Note: the PDK is modified. The flow below ran on IHP SG13G2 with a modified .lib file, in which the cells' delays, pin capacitances and power were randomly rescaled. The results are therefore not those of the original IHP SG13G2. The other PDK files (.lef, .gds, wire RC) are unchanged.

### src/rtl/uart_tx_arbiter.sv
// uart_tx_arbiter
//   Shares one UART sender among NUM_REQ clients. A round-robin arbiter picks
//   a requesting client, latches its byte, and runs the sender req/ack
//   handshake. It then reserves FRAME_CYCLES clocks for the frame to go out
//   before it pulses done_o for that client.
//
//   Optional feature macro: UART_TX_ARB_TIMEOUT_EN
//     When defined, a REQ or REL handshake that stalls for ACK_TIMEOUT cycles
//     is aborted. err_o is then set and stays set until clr. When undefined,
//     err_o is tied 0 and no timeout counter exists.
//
// Ports
//   clk       system clock
//   clr       synchronous reset, active-high
//   req_i     level request per client (bit k = client k)
//   data_i    byte per client, client k at [8k+7:8k]
//   gnt_o     1-cycle pulse: client byte latched
//   done_o    1-cycle pulse: client frame time elapsed
//   busy_o    high whenever the FSM is not IDLE
//   snd_req   request to sender
//   snd_data  byte to sender, stable from grant until next grant
//   snd_ack   sender acknowledge
//   err_o     sticky ack-timeout flag
module uart_tx_arbiter #(
   parameter int NUM_REQ      = 4,
   parameter int FRAME_CYCLES = 70000,
   parameter int ACK_TIMEOUT  = 4096
) (
   input  logic                   clk,
   input  logic                   clr,
   input  logic [NUM_REQ-1:0]     req_i,
   input  logic [8*NUM_REQ-1:0]   data_i,
   output logic [NUM_REQ-1:0]     gnt_o,
   output logic [NUM_REQ-1:0]     done_o,
   output logic                   busy_o,
   output logic                   snd_req,
   output logic [7:0]             snd_data,
   input  logic                   snd_ack,
   output logic                   err_o
);

   localparam int IW = $clog2(NUM_REQ);
   localparam int TW = $clog2(FRAME_CYCLES) + 1;
   localparam logic [IW:0]   NREQ      = (IW+1)'(NUM_REQ);
   localparam logic [IW-1:0] LAST_INIT = IW'(NUM_REQ - 1);
   localparam logic [TW-1:0] T_LOAD    = TW'(FRAME_CYCLES - 1);

   typedef enum logic [2:0] {S_IDLE, S_REQ, S_REL, S_WAIT, S_DONE} state_t;

   state_t               state_q;
   logic [IW-1:0]        last_q, idx_q;
   logic [TW-1:0]        timer_q;
   logic [NUM_REQ-1:0]   gnt_q, done_q;
   logic                 busy_q, snd_req_q;
   logic [7:0]           snd_data_q;

   // Round-robin pick: scan last+1, last+2, ... and wrap. The loop runs from
   // the farthest candidate to the nearest, so the nearest requester is the
   // last one assigned and wins. The previous winner (offset NUM_REQ) has the
   // lowest priority.
   logic                 win_vld_d;
   logic [IW-1:0]        win_idx_d;
   logic [7:0]           win_data_d;
   logic [IW:0]          cand;

   always_comb begin
      win_vld_d  = 1'b0;
      win_idx_d  = '0;
      win_data_d = 8'h00;
      cand       = '0;
      for (int i = NUM_REQ; i >= 1; i--) begin
         cand = {1'b0, last_q} + (IW+1)'(i);
         if (cand >= NREQ) cand = cand - NREQ;
         if (req_i[cand[IW-1:0]]) begin
            win_vld_d = 1'b1;
            win_idx_d = cand[IW-1:0];
         end
      end
      for (int k = 0; k < NUM_REQ; k++)
         if (win_idx_d == IW'(k)) win_data_d = data_i[8*k +: 8];
   end

`ifdef UART_TX_ARB_TIMEOUT_EN
   localparam int AW = $clog2(ACK_TIMEOUT) + 1;
   localparam logic [AW-1:0] ATO_LAST = AW'(ACK_TIMEOUT - 1);
   logic [AW-1:0] ato_q;   // cycles spent in the current handshake phase
   logic          err_q;
`endif

   always_ff @(posedge clk) begin
      if (clr) begin
         state_q    <= S_IDLE;
         last_q     <= LAST_INIT;
         idx_q      <= '0;
         timer_q    <= '0;
         gnt_q      <= '0;
         done_q     <= '0;
         busy_q     <= 1'b0;
         snd_req_q  <= 1'b0;
         snd_data_q <= 8'h00;
`ifdef UART_TX_ARB_TIMEOUT_EN
         ato_q      <= '0;
         err_q      <= 1'b0;
`endif
      end else begin
         gnt_q  <= '0;
         done_q <= '0;
         unique case (state_q)
            S_IDLE: begin
               if (win_vld_d) begin
                  state_q          <= S_REQ;
                  busy_q           <= 1'b1;
                  gnt_q[win_idx_d] <= 1'b1;
                  snd_data_q       <= win_data_d;
                  idx_q            <= win_idx_d;
                  last_q           <= win_idx_d;
`ifdef UART_TX_ARB_TIMEOUT_EN
                  ato_q            <= '0;
`endif
               end
            end
            S_REQ: begin
               if (snd_ack) begin
                  state_q   <= S_REL;
                  snd_req_q <= 1'b0;
`ifdef UART_TX_ARB_TIMEOUT_EN
                  ato_q     <= '0;
               end else if (ato_q == ATO_LAST) begin
                  // Sender never answered: drop the frame but still close it out.
                  state_q       <= S_DONE;
                  snd_req_q     <= 1'b0;
                  err_q         <= 1'b1;
                  done_q[idx_q] <= 1'b1;
`endif
               end else begin
                  snd_req_q <= 1'b1;
`ifdef UART_TX_ARB_TIMEOUT_EN
                  ato_q     <= ato_q + 1'b1;
`endif
               end
            end
            S_REL: begin
               if (!snd_ack) begin
                  state_q <= S_WAIT;
                  timer_q <= T_LOAD;
`ifdef UART_TX_ARB_TIMEOUT_EN
               end else if (ato_q == ATO_LAST) begin
                  // Ack stuck high: same abort as a missing ack.
                  state_q       <= S_DONE;
                  err_q         <= 1'b1;
                  done_q[idx_q] <= 1'b1;
               end else begin
                  ato_q <= ato_q + 1'b1;
`endif
               end
            end
            S_WAIT: begin
               if (timer_q == '0) begin
                  state_q       <= S_DONE;
                  done_q[idx_q] <= 1'b1;
               end else begin
                  timer_q <= timer_q - 1'b1;
               end
            end
            S_DONE: begin
               state_q <= S_IDLE;
               busy_q  <= 1'b0;
            end
            default: begin
               state_q   <= S_IDLE;
               busy_q    <= 1'b0;
               snd_req_q <= 1'b0;
            end
         endcase
      end
   end

   assign gnt_o    = gnt_q;
   assign done_o   = done_q;
   assign busy_o   = busy_q;
   assign snd_req  = snd_req_q;
   assign snd_data = snd_data_q;

`ifdef UART_TX_ARB_TIMEOUT_EN
   assign err_o = err_q;
`else
   // ACK_TIMEOUT has no effect without the timeout feature; err_o stays 0.
   assign err_o = 1'b0 & (ACK_TIMEOUT == 0);
`endif

endmodule

### config.mk
export PLATFORM = ihp-sg13g2
export DESIGN_NAME = uart_tx_arbiter
export DESIGN_NICKNAME = d
export VERILOG_FILES = /design/src/rtl/uart_tx_arbiter.sv
export SDC_FILE = /design/constraint.sdc
export NUM_CORES = 1
export LEC_CHECK = 0
export BUFFER_PORTS_ARGS = -buffer_cell sg13g2_buf_2
export CORE_MARGIN = 18
export CORE_UTILIZATION = 55
export CTS_BUF_LIST = sg13g2_buf_16
export DETAILED_ROUTE_END_ITERATION = 12
export LIB_FILES = /design/modified/sg13g2_stdcell_typ_1p20V_25C.lib
export PLACE_DENSITY = 0.81
export SLEW_MARGIN = 20
export SYNTH_ARGS = -nofsm -noshare
export SYNTH_HDL_FRONTEND = slang
export SYNTH_SLANG_ARGS = --single-unit
### constraint.sdc
create_clock -name clk -period 3.4 [get_ports clk]
set_clock_uncertainty 0.05 [all_clocks]
set_input_delay 0.85 -clock clk [delete_from_list [all_inputs] [get_ports clk]]
set_output_delay 0.85 -clock clk [all_outputs]
set_load 0.01 [all_outputs]
### ihp-sg13g2_excerpts/config.mk
# Excerpt of ihp-sg13g2/config.mk
# A value set with ?= is a default, which the design's own settings replace.
export DONT_USE_CELLS += \
sg13g2_lgcp_1 \
sg13g2_sighold \
sg13g2_slgcp_1 \
sg13g2_dfrbp_2
export MIN_ROUTING_LAYER    ?= Metal2
export MAX_ROUTING_LAYER    ?= Metal5
### ihp-sg13g2_excerpts/tech.lef
# Excerpt of ihp-sg13g2/lef/sg13g2_tech.lef
LAYER Metal2
  TYPE ROUTING ;
  DIRECTION VERTICAL ;
  PITCH 0.48 ;
  WIDTH 0.20 ;
END Metal2
LAYER Metal3
  TYPE ROUTING ;
  DIRECTION HORIZONTAL ;
  PITCH 0.42 ;
  WIDTH 0.20 ;
END Metal3
LAYER Metal4
  TYPE ROUTING ;
  DIRECTION VERTICAL ;
  PITCH 0.48 ;
  WIDTH 0.20 ;
END Metal4
LAYER Metal5
  TYPE ROUTING ;
  DIRECTION HORIZONTAL ;
  PITCH 0.42 ;
  WIDTH 0.20 ;
END Metal5
# Excerpt of ihp-sg13g2/lef/sg13g2_stdcell.lef
SITE CoreSite
  CLASS CORE ;
  SIZE 0.48 BY 3.78 ;
END CoreSite
### ihp-sg13g2_excerpts/setRC.tcl
# Excerpt of ihp-sg13g2/setRC.tcl
# kohm/um and pF/um, for estimates until the routed wires are extracted.
set_layer_rc -layer Metal2 -resistance 2.53519E-03 -capacitance 1.69121E-04
set_layer_rc -layer Metal3 -resistance 1.54329E-03 -capacitance 1.82832E-04
set_layer_rc -layer Metal4 -resistance 6.31424E-04 -capacitance 1.66454E-04
set_layer_rc -layer Metal5 -resistance 6.84051E-04 -capacitance 8.57431E-05
set_wire_rc -signal -resistance 2.07259E-03 -capacitance 1.73072E-04
set_wire_rc -clock -resistance 2.48603E-03 -capacitance 1.44812E-04
### ihp-sg13g2_excerpts/modified/cells.lib
/* modified .lib (not the original values) */
/* Excerpt of the modified library that the flow read. It holds, for a selection of cell families,
   the type with the most instances after synthesis. It also covers part of the worst setup path
   after synthesis. Delay tables are given for some arcs of that path, cut to the rows and columns
   near its slews and loads. Where several tables fit an arc's edges, the slowest sets its delay;
   tables that set no delay on this path are left out. The other tables are samples, cut to their
   first index points. Other cells, attributes and tables are omitted. */
/* /design/modified/sg13g2_stdcell_typ_1p20V_25C.lib (modified) */
library (sg13g2_stdcell_typ_1p20V_25C) {
  delay_model : table_lookup;
  capacitive_load_unit (1,pf);
  leakage_power_unit : "1pW";
  time_unit : "1ns";
  voltage_unit : "1V";
  input_threshold_pct_fall : 50;
  input_threshold_pct_rise : 50;
  nom_voltage : 1.2;
  output_threshold_pct_fall : 50;
  output_threshold_pct_rise : 50;
  slew_lower_threshold_pct_fall : 20;
  slew_lower_threshold_pct_rise : 20;
  slew_upper_threshold_pct_fall : 80;
  slew_upper_threshold_pct_rise : 80;
  power_lut_template (POWER_7x7ds1) {
    variable_1 : input_transition_time;
    variable_2 : total_output_net_capacitance;
  }
  lu_table_template (TIMING_DELAY_7x7ds1) {
    variable_1 : input_net_transition;
    variable_2 : total_output_net_capacitance;
  }
  power_lut_template (passive_POWER_7x1ds1) {
    variable_1 : input_transition_time;
  }
  cell (sg13g2_a21o_1) {
    area : 12.7008;
    pin (X) {
      direction : "output";
      function : "((A1*A2)+B1)";
      timing () {
        related_pin : "A2";
        timing_sense : positive_unate;
        timing_type : combinational;
        when : "!B1";
        cell_fall (TIMING_DELAY_7x7ds1) {
          index_1 ("0.0186, 0.0966, 0.174");
          index_2 ("0.001, 0.0234");
          values ( \
            "0.120664, 0.19804", \
            "0.158165, 0.23633", \
            "0.184264, 0.26408" \
          );
        }
      }
    }
    pin (A1) {
      direction : "input";
      capacitance : 0.0025817;
    }
    pin (A2) {
      direction : "input";
      capacitance : 0.00266697;
    }
    pin (B1) {
      direction : "input";
      capacitance : 0.00250005;
    }
  }
  cell (sg13g2_a21oi_1) {
    area : 9.072;
    cell_leakage_power : 128.214;
    pin (Y) {
      direction : "output";
      function : "!((A1*A2)+B1)";
      internal_power () {
        related_pin : "B1";
        rise_power (POWER_7x7ds1) {
          index_1 ("0.0186, 0.0966");
          index_2 ("0.001, 0.0234");
          values ( \
            "0.00200635, 0.00240666", \
            "0.00195317, 0.00218401" \
          );
        }
      }
    }
    pin (A1) {
      direction : "input";
      capacitance : 0.00286322;
    }
    pin (A2) {
      direction : "input";
      capacitance : 0.00289702;
    }
    pin (B1) {
      direction : "input";
      capacitance : 0.00273438;
    }
  }
  cell (sg13g2_and3_1) {
    area : 12.7008;
    cell_leakage_power : 221.46;
    pin (X) {
      direction : "output";
      function : "(A*B*C)";
      timing () {
        related_pin : "A";
        timing_sense : positive_unate;
        timing_type : combinational;
        cell_rise (TIMING_DELAY_7x7ds1) {
          index_1 ("0.0186, 0.0966");
          index_2 ("0.001, 0.0234, 0.039");
          values ( \
            "0.102486, 0.188679, 0.238797", \
            "0.138738, 0.225513, 0.275959" \
          );
        }
      }
    }
    pin (A) {
      direction : "input";
      capacitance : 0.00306822;
    }
    pin (B) {
      direction : "input";
      capacitance : 0.00304244;
    }
    pin (C) {
      direction : "input";
      capacitance : 0.0030522;
    }
  }
  cell (sg13g2_buf_1) {
    area : 7.2576;
    cell_leakage_power : 152.237;
    pin (X) {
      direction : "output";
      function : "A";
    }
    pin (A) {
      direction : "input";
      capacitance : 0.00219549;
    }
  }
  cell (sg13g2_buf_2) {
    area : 9.072;
    pin (X) {
      direction : "output";
      function : "A";
      timing () {
        related_pin : "A";
        timing_sense : positive_unate;
        timing_type : combinational;
        cell_rise (TIMING_DELAY_7x7ds1) {
          index_1 ("0.0186, 0.0966, 0.174, 0.3294");
          index_2 ("0.001, 0.0468");
          values ( \
            "0.0801777, 0.180469", \
            "0.133717, 0.235554", \
            "0.168358, 0.272313", \
            "0.218493, 0.328495" \
          );
        }
      }
    }
    pin (A) {
      direction : "input";
      capacitance : 0.00254068;
    }
  }
  cell (sg13g2_dfrbpq_1) {
    area : 48.9888;
    cell_leakage_power : 929.139;
    pin (Q) {
      direction : "output";
      function : "IQ";
      timing () {
        related_pin : "CLK";
        timing_sense : non_unate;
        timing_type : rising_edge;
        cell_rise (TIMING_DELAY_7x7ds1) {
          index_1 ("0.0186, 0.0966");
          index_2 ("0.001, 0.0234");
          values ( \
            "0.231342, 0.327903", \
            "0.286947, 0.384359" \
          );
        }
      }
    }
    pin (CLK) {
      direction : "input";
      capacitance : 0.00252041;
      internal_power () {
        rise_power (passive_POWER_7x1ds1) {
          index_1 ("0.0186, 0.0966, 0.174");
          values ( \
            "0.00894791, 0.00863501, 0.00865639" \
          );
        }
      }
    }
    pin (D) {
      direction : "input";
      capacitance : 0.00129185;
    }
    pin (RESET_B) {
      direction : "input";
      capacitance : 0.00462886;
    }
    ff (IQ,IQN) {
      clear : "RESET_B'";
      clocked_on : "CLK";
      next_state : "D";
    }
  }
  cell (sg13g2_inv_1) {
    area : 5.4432;
    cell_leakage_power : 83.7943;
    pin (Y) {
      direction : "output";
      function : "!(A)";
      timing () {
        related_pin : "A";
        timing_sense : negative_unate;
        timing_type : combinational;
        cell_rise (TIMING_DELAY_7x7ds1) {
          index_1 ("0.0186, 0.0966, 0.174");
          index_2 ("0.001, 0.0234");
          values ( \
            "0.0207703, 0.0857459", \
            "0.0402317, 0.128653", \
            "0.0499539, 0.16264" \
          );
        }
      }
    }
    pin (A) {
      direction : "input";
      capacitance : 0.00260938;
    }
  }
  cell (sg13g2_mux4_1) {
    area : 38.1024;
    cell_leakage_power : 567.269;
    pin (X) {
      direction : "output";
      function : "(A0*(!S0*!S1))+(A1*(S0*!S1))+(A2*(!S0*S1))+(A3*(S0*S1))";
      timing () {
        related_pin : "S0";
        timing_sense : negative_unate;
        timing_type : combinational;
        when : "(A2 * !A3 * S1)";
        cell_fall (TIMING_DELAY_7x7ds1) {
          index_1 ("0.0966, 0.174");
          index_2 ("0.001, 0.0234, 0.039");
          values ( \
            "0.358675, 0.482303, 0.544014", \
            "0.397318, 0.520812, 0.581853" \
          );
        }
      }
      internal_power () {
        related_pin : "S1";
        rise_power (POWER_7x7ds1) {
          index_1 ("0.0186, 0.0966, 0.174");
          index_2 ("0.001, 0.0234, 0.039");
          values ( \
            "0.00661846, 0.00688475, 0.00692542", \
            "0.00687958, 0.00720212, 0.0072233", \
            "0.00712162, 0.00736557, 0.00742965" \
          );
        }
      }
    }
    pin (A0) {
      direction : "input";
      capacitance : 0.00319976;
    }
    pin (A1) {
      direction : "input";
      capacitance : 0.0031737;
    }
    pin (A2) {
      direction : "input";
      capacitance : 0.00319821;
    }
    pin (A3) {
      direction : "input";
      capacitance : 0.00326923;
    }
    pin (S0) {
      direction : "input";
      capacitance : 0.0094861;
    }
    pin (S1) {
      direction : "input";
      capacitance : 0.00577076;
    }
  }
  cell (sg13g2_nand2_1) {
    area : 7.2576;
    cell_leakage_power : 147.055;
    pin (Y) {
      direction : "output";
      function : "!(A*B)";
      timing () {
        related_pin : "A";
        timing_sense : negative_unate;
        timing_type : combinational;
        cell_rise (TIMING_DELAY_7x7ds1) {
          index_1 ("0.0186, 0.0966, 0.174");
          index_2 ("0.001, 0.0234");
          values ( \
            "0.0256713, 0.0981521", \
            "0.0493873, 0.14635", \
            "0.0612226, 0.184538" \
          );
        }
      }
    }
    pin (A) {
      direction : "input";
      capacitance : 0.00360741;
    }
    pin (B) {
      direction : "input";
      capacitance : 0.00372265;
    }
  }
  cell (sg13g2_nor2_1) {
    area : 7.2576;
    cell_leakage_power : 126.873;
    pin (Y) {
      direction : "output";
      function : "!(A+B)";
      timing () {
        related_pin : "A";
        timing_sense : negative_unate;
        timing_type : combinational;
        cell_rise (TIMING_DELAY_7x7ds1) {
          index_1 ("0.0186, 0.0966");
          index_2 ("0.001, 0.0234");
          values ( \
            "0.0448843, 0.185021", \
            "0.0702033, 0.218323" \
          );
        }
      }
    }
    pin (A) {
      direction : "input";
      capacitance : 0.00389207;
    }
    pin (B) {
      direction : "input";
      capacitance : 0.0037364;
    }
  }
  cell (sg13g2_o21ai_1) {
    area : 9.072;
    cell_leakage_power : 217.821;
    pin (Y) {
      direction : "output";
      function : "!((A1+A2)*B1)";
      timing () {
        related_pin : "A1";
        timing_sense : negative_unate;
        timing_type : combinational;
        cell_rise (TIMING_DELAY_7x7ds1) {
          index_1 ("0.0186, 0.0966, 0.174");
          index_2 ("0.001, 0.0234");
          values ( \
            "0.0701836, 0.234808", \
            "0.100116, 0.268834", \
            "0.119578, 0.297953" \
          );
        }
      }
    }
    pin (A1) {
      direction : "input";
      capacitance : 0.0030344;
    }
    pin (A2) {
      direction : "input";
      capacitance : 0.00300654;
    }
    pin (B1) {
      direction : "input";
      capacitance : 0.00288867;
    }
  }
  cell (sg13g2_or2_1) {
    area : 9.072;
    cell_leakage_power : 240.131;
    pin (X) {
      direction : "output";
      function : "(A+B)";
      timing () {
        related_pin : "A";
        timing_sense : positive_unate;
        timing_type : combinational;
        cell_fall (TIMING_DELAY_7x7ds1) {
          index_1 ("0.0186, 0.0966");
          index_2 ("0.001, 0.0234");
          values ( \
            "0.102001, 0.173114", \
            "0.134297, 0.206314" \
          );
        }
      }
    }
    pin (A) {
      direction : "input";
      capacitance : 0.0029625;
    }
    pin (B) {
      direction : "input";
      capacitance : 0.00275654;
    }
  }
  cell (sg13g2_tiehi) {
    area : 7.2576;
    cell_leakage_power : 112.068;
    pin (L_HI) {
      direction : "output";
      function : "1";
    }
  }
}
(results with the modified .lib)
[Yosys cells after proc, flatten, opt, wreduce, memory -nomap -nowiden]
Cells that the tools add are included.
Word-level totals
  register bits after elaboration: 43
Operators by class
  bitwise operators: 5
  $lt $le $gt $ge: 12
  equality and inequality tests: 12
  reductions and logical operators: 14
  multiplexer cells: 40
  add/subtract/negate cells: 9
Operators with widths (count)
  $mux 18: 2
  $pmux 18 s2: 1
  $mux 8: 4
  $logic_not 18->1: 1
  $lt 2x3->1 const B: 6
  $sub 18x1->18 const B: 1
  $mux 2: 8
  $ge 3x3->1 const B: 4
  $mux 1: 12
  $mux 3: 4
  $pmux 3 s4: 1
  $ne 2x2->1 const B: 5
  $reduce_or 3->1: 3
  $bmux 1 s2: 4
  $sub 2x1->2 const B: 4
  $add 2x2->3 const B: 2
  $eq 3x2->1 const B: 2
  $not 1->1: 5
  $demux 1 s2: 2
  $eq 2x2->1 const B: 2
  $ge 2x1->1 const B: 2
  $pmux 1 s2: 2
  $reduce_and 2->1: 2
  $reduce_and 4->1: 1
  11 further kinds: 12

[Longest topological paths before layout]
  depth in word-level cells: 14
  gate-level depth with buffers: 8
  mapped depth without buffers: 5

[Least setup slack after synthesis]
No wires, ideal clock.
  kind: input-to-reg
  start: in req_i[1]
  end: reg snd_data_q[0], in the netlist snd_data[0]
  setup time: 0.178 ns
  data arrival time: 1.864 ns
  stages: 5
  path buffers: 1
  required time: 3.172 ns
  setup slack: 1.308 ns
  cell sequence: or2_1 a221oi_1 buf_2 mux4_1 a21o_1
On the way
  cells in the longest elaborated chain, start to end: 11
  elaborated cells between the ends (all ways): 25
  those cells by class: eq/ne: 3; mux: 20; reduce/logical: 2
RTL lines
  from (decl): line 31  | input logic [NUM_REQ-1:0] req_i,
  $bmux 1 s2: line 74  | if (req_i[cand[IW-1:0]]) begin
  $mux 1 (implied by the code): line 74
  $mux 2 (4 in series): line 74
  $logic_not 2->1: line 80  | if (win_idx_d == IW'(k)) win_data_d = data_i[8*k +: 8];
  $mux 8 (4 in series): line 80
  to (signal assigned): line 114  | snd_data_q <= win_data_d;
  to (decl): line 55  | logic [7:0] snd_data_q;
Parallel ways exist; a longest one is shown, timed or not. The select of a mux whose other input is x is not followed.
A chain may end at the register's enable or synchronous reset.

[Final worst setup path]
Same ends and word-level chain as after synthesis.

[The excerpt's cells in the synthesized netlist]
Instances and area
  dfrbpq_1: count 43, area of all instances 2106.5 um2
  a21oi_1: count 28, area of all instances 254.0 um2
  nor2_1: count 21, area of all instances 152.4 um2
  o21ai_1: count 20, area of all instances 181.4 um2
  a21o_1: count 13, area of all instances 165.1 um2
  inv_1: count 12, area of all instances 65.3 um2
  and3_1: count 9, area of all instances 114.3 um2
  nand2_1: count 9, area of all instances 65.3 um2
  mux4_1: count 8, area of all instances 304.8 um2
  buf_1: count 8, area of all instances 58.1 um2
  or2_1: count 5, area of all instances 45.4 um2
  buf_2: count 2, area of all instances 18.1 um2
  tiehi: count 1, area of all instances 7.3 um2
  other types (19): count 73, area of all instances 910.8 um2
  total: count 252, area of all instances 4448.9 um2

[Cell delays on the worst setup path before layout]
No wires, ideal clock.
Start of the path
  kind: input-to-reg
  input arrival: 0.8500 ns
Arc by arc
  or2_1: pins A to X, transitions fall to fall, input transition 0.0000 ns, fanout 1, output load 0.0028 pF, cell delay 0.1000 ns
  a221oi_1: pins A2 to Y, transitions fall to rise, input transition 0.0298 ns, fanout 1, output load 0.0026 pF, cell delay 0.1645 ns
  buf_2: pins A to X, transitions rise to rise, input transition 0.1257 ns, fanout 4, output load 0.0369 pF, cell delay 0.2272 ns
  mux4_1: pins S0 to X, transitions rise to fall, input transition 0.1238 ns, fanout 1, output load 0.0026 pF, cell delay 0.3812 ns
  a21o_1: pins A2 to X, transitions fall to fall, input transition 0.0583 ns, fanout 1, output load 0.0013 pF, cell delay 0.1408 ns
End of the path
  data arrival time: 1.8637 ns
  required time: 3.1717 ns
  setup slack: 1.3080 ns

(results with the modified .lib)
==> summary.md <==
| Metric | Value |
|---|---|
| Status | `finished, final reports clean` |
| P_leak | `295 nW` |
| Worst-path maximum fanout | `7` |
| DRT iter0 DRCs | `51` |
| Number of CTS-inserted buffers | `9` |
| Design Area, Final | `5600 µm²` |
| Metal3 Usage GRT | `0.102` |
| Gr usage total | `0.0759` |
| Buf+Inv Stages, Crit Path | `1` |
| Grt peak-use layer | `Metal2` |
| GP Congestion | `0.568` |
| F_max | `392 MHz` |
| Cell Rows | `23` |
| Clock group share of total power | `0.345` |
| Sequential area share after synthesis | `0.473` |
| Initial Utilization | `0.573` |
| Initial antenna violation count | `0` |
| CTS Hold Bufs | `0` |
| RSZ-0062 raised after global routing | `false` |
| Fin crit share | `0.751` |
| Number of diodes | `0` |
| Mapped Cells | `252` |
| Total Nets Final | `402` |
| Hpwl dp | `6540 µm` |
| Hold Crit Class | `reg -> reg` |
| Worst Slack Setup Final | `846 ps` |
| Fin. Hold Viols | `0` |
| Slew Limit Headroom | `0.669` |
| Largest net degree at the start of global routing | `9` |
| Vias in the first global route | `2117` |
| Via Count | `2151` |
| CP endpoint kind | `flop` |
| Peak VDD IR | `2.53 mV` |
| Slowest CP cell | `a221oi_1` |
| Post-synthesis cell type count | `32` |
| Number of synthesized register bits | `43` |
| Metal2 WL | `4960 µm` |
| DR WL Metal3 | `3360 µm` |
| Yosys warning total | `1` |
| Core area | `7760 µm²` |
| P&R area growth vs syn | `25.8%` |
| Pwr per Cell Area | `216 nW/µm²` |
| Metal4 WL | `103 µm` |
| Pins over their fanout limit | `0` |
| Place WS | `595 ps` |
| Worst slew pin tran | `830 ps` |
| Clock transition at path regs | `30 ps` |
| Switching Share | `0.228` |
| # H-tree levels | `3` |
| Multi-input logic area | `2020 µm²` |
| CP startpoint kind | `primary input` |
| DRC viols | `0` |
| Setup TNS | `0 ps` |
| Drt wl/cell | `23.0 µm` |
| Worst path arrival time | `2570 ps` |
| NetSw | `0.000275 W` |
| Grt Metal4 use | `0` |
| Critical path class | `in -> reg` |
| Clk buf depth | `2` |
| First-pass GRT wire length | `13300 µm` |
| Critical path cell sequence | `buf_2, or2_1, a221oi_1, mux4_1, a21o_1` |
| Tmin final | `2550 ps` |
| Final setup fails | `0` |
| Fillers | `373` |
| DRT Wirelength | `8430 µm` |
| Metal2 global-route usage | `0.217` |
| CTS resizes | `0` |
| Overflow after GRT | `0` |
| Total iterations of the first detailed-routing run | `4` |
| Postcts setup bufs | `0` |
| P_int | `0.000933 W` |
| Post-route ant nets | `0` |
| Max Transition Viols Final | `0` |
| Die area | `15900 µm²` |
| Placement Cell Area | `5160 µm²` |
| Syn Std Cell Area | `4450 µm²` |
| Seq pwr share | `0.503` |
| Layout cell share with drive strength beyond 1 | `0.191` |
| # Taps | `0` |
| Ports | `58` |
| Worst skew pair latency | `240 ps` |
| Root Driver | `buf_16` |
| DR vias/cell | `5.88` |
| Worst path max stage delay | `690 ps` |
| Clk sinks | `43` |
| Combinational share of power | `0.152` |
| TritonCTS clock tree | `built` |
| MaxCap Viol Count | `0` |
| R2r setup slk | `1230 ps` |
| FF+latch area | `2110 µm²` |
| Most used DFF post-synth | `dfrbpq_1` |
| Cell family with most CP delay | `compound AO/OA/AOI/OAI gates` |
| Die Y-Extent | `126 µm` |
| DIE WIDTH | `126 µm` |
| Syn_area_per_cell | `17.7 µm²` |
| WP data required | `3410 ps` |
| Number of port buffers | `56` |
-- layout by cell type, fill, tap and decap left out --
cell / count
buf_1: 20
tiehi: 43
nor3_2: 3
nor2_2: 1
a21oi_1: 28
nor4_1: 10
or3_1: 1
a21o_1: 13
nor2_1: 21
nand3b_1: 3
nand2_1: 9
and3_1: 9
nand2b_1: 7
mux4_1: 8
and2_1: 1
nand4_1: 8
dfrbpq_1: 43
inv_1: 17
a21oi_2: 1
or2_1: 5
o21ai_1: 20
mux2_1: 3
nand3_1: 6
nor2b_1: 2
and4_1: 3
buf_16: 9
a221oi_1: 4
or4_1: 2
buf_2: 56
tielo: 1
nor3_1: 9
-- cell families after synthesis --
family,after synthesis,synth area share
other cells,2,0.00326
flops,43,0.473
mux,11,0.0808
simple gates,100,0.221
buf+inv,30,0.0701
compound gates,66,0.151
-- synth_stat cells (9+ instances only) --
cell type	n	share of area
and3_1	9	0.026
nor2_1	21	0.034
nor3_1	9	0.018
o21ai_1	20	0.041
nand2_1	9	0.015
dfrbpq_1	43	0.47
a21oi_1	28	0.057
a21o_1	13	0.037
nor4_1	10	0.024
inv_1	12	0.015
-- routing by layer --
layer / part of all wire / up-vias
Metal1: - / 1138
Metal2: 0.59 / 976
Metal3: 0.40 / 37
Metal4: 0.012 / 0
Metal5: 0 / -
-- layout make-up --
class | instances | area share
tie | 44 | 0.0571
clock buffer | 9 | 0.0730
multi-input combinational | 177 | 0.360
inverter | 12 | 0.0117
clock inverter | 5 | 0.00486
timing repair buffer | 76 | 0.117
sequential | 43 | 0.376
-- power by group through the flow --
stage | sequential [W] | clock (W) | combinational [W]
6_report | 0.000608 | 0.000417 | 0.000184
5_1_grt | 0.000611 | 0.000445 | 0.000203
4_1_cts | 0.000608 | 0.000426 | 0.000183
3_5_place_dp | 0.000614 | 0 | 0.000181
3_3_place_gp | 0.000612 | 0 | 0.000178
2_1_floorplan | 0.000612 | 0 | 0.000140
-- per-stage QoR --
stage          total power [W]   util  hold slack (ps)  cells
2_1_floorplan         0.000752      -              330    294
3_3_place_gp          0.000790  0.665              346    352
3_5_place_dp          0.000795  0.665              358    352
4_1_cts                0.00122  0.721              368    366
5_1_grt                0.00126  0.721              379    366
6_report               0.00121  0.721              376    366
-- flip-flops by register name, summed over array words and instances (netlist names) --
name / flops
snd_data: 8
idx_q: 2
done_o: 4
last_q: 2
gnt_o: 4
state_q: 3
snd_req: 1
busy_o: 1
timer_q: 18
-- path summary, 6_finish.rpt --
kind	endpoint	cells past startpoint	from
max	snd_data[0]	5	req_i[1]
min	done_o[1]	1	idx_q[1]
max reg2reg	snd_data[0]	5	last_q[0]
min reg2reg	done_o[1]	1	idx_q[1]
(Power assumes the default switching activity.)
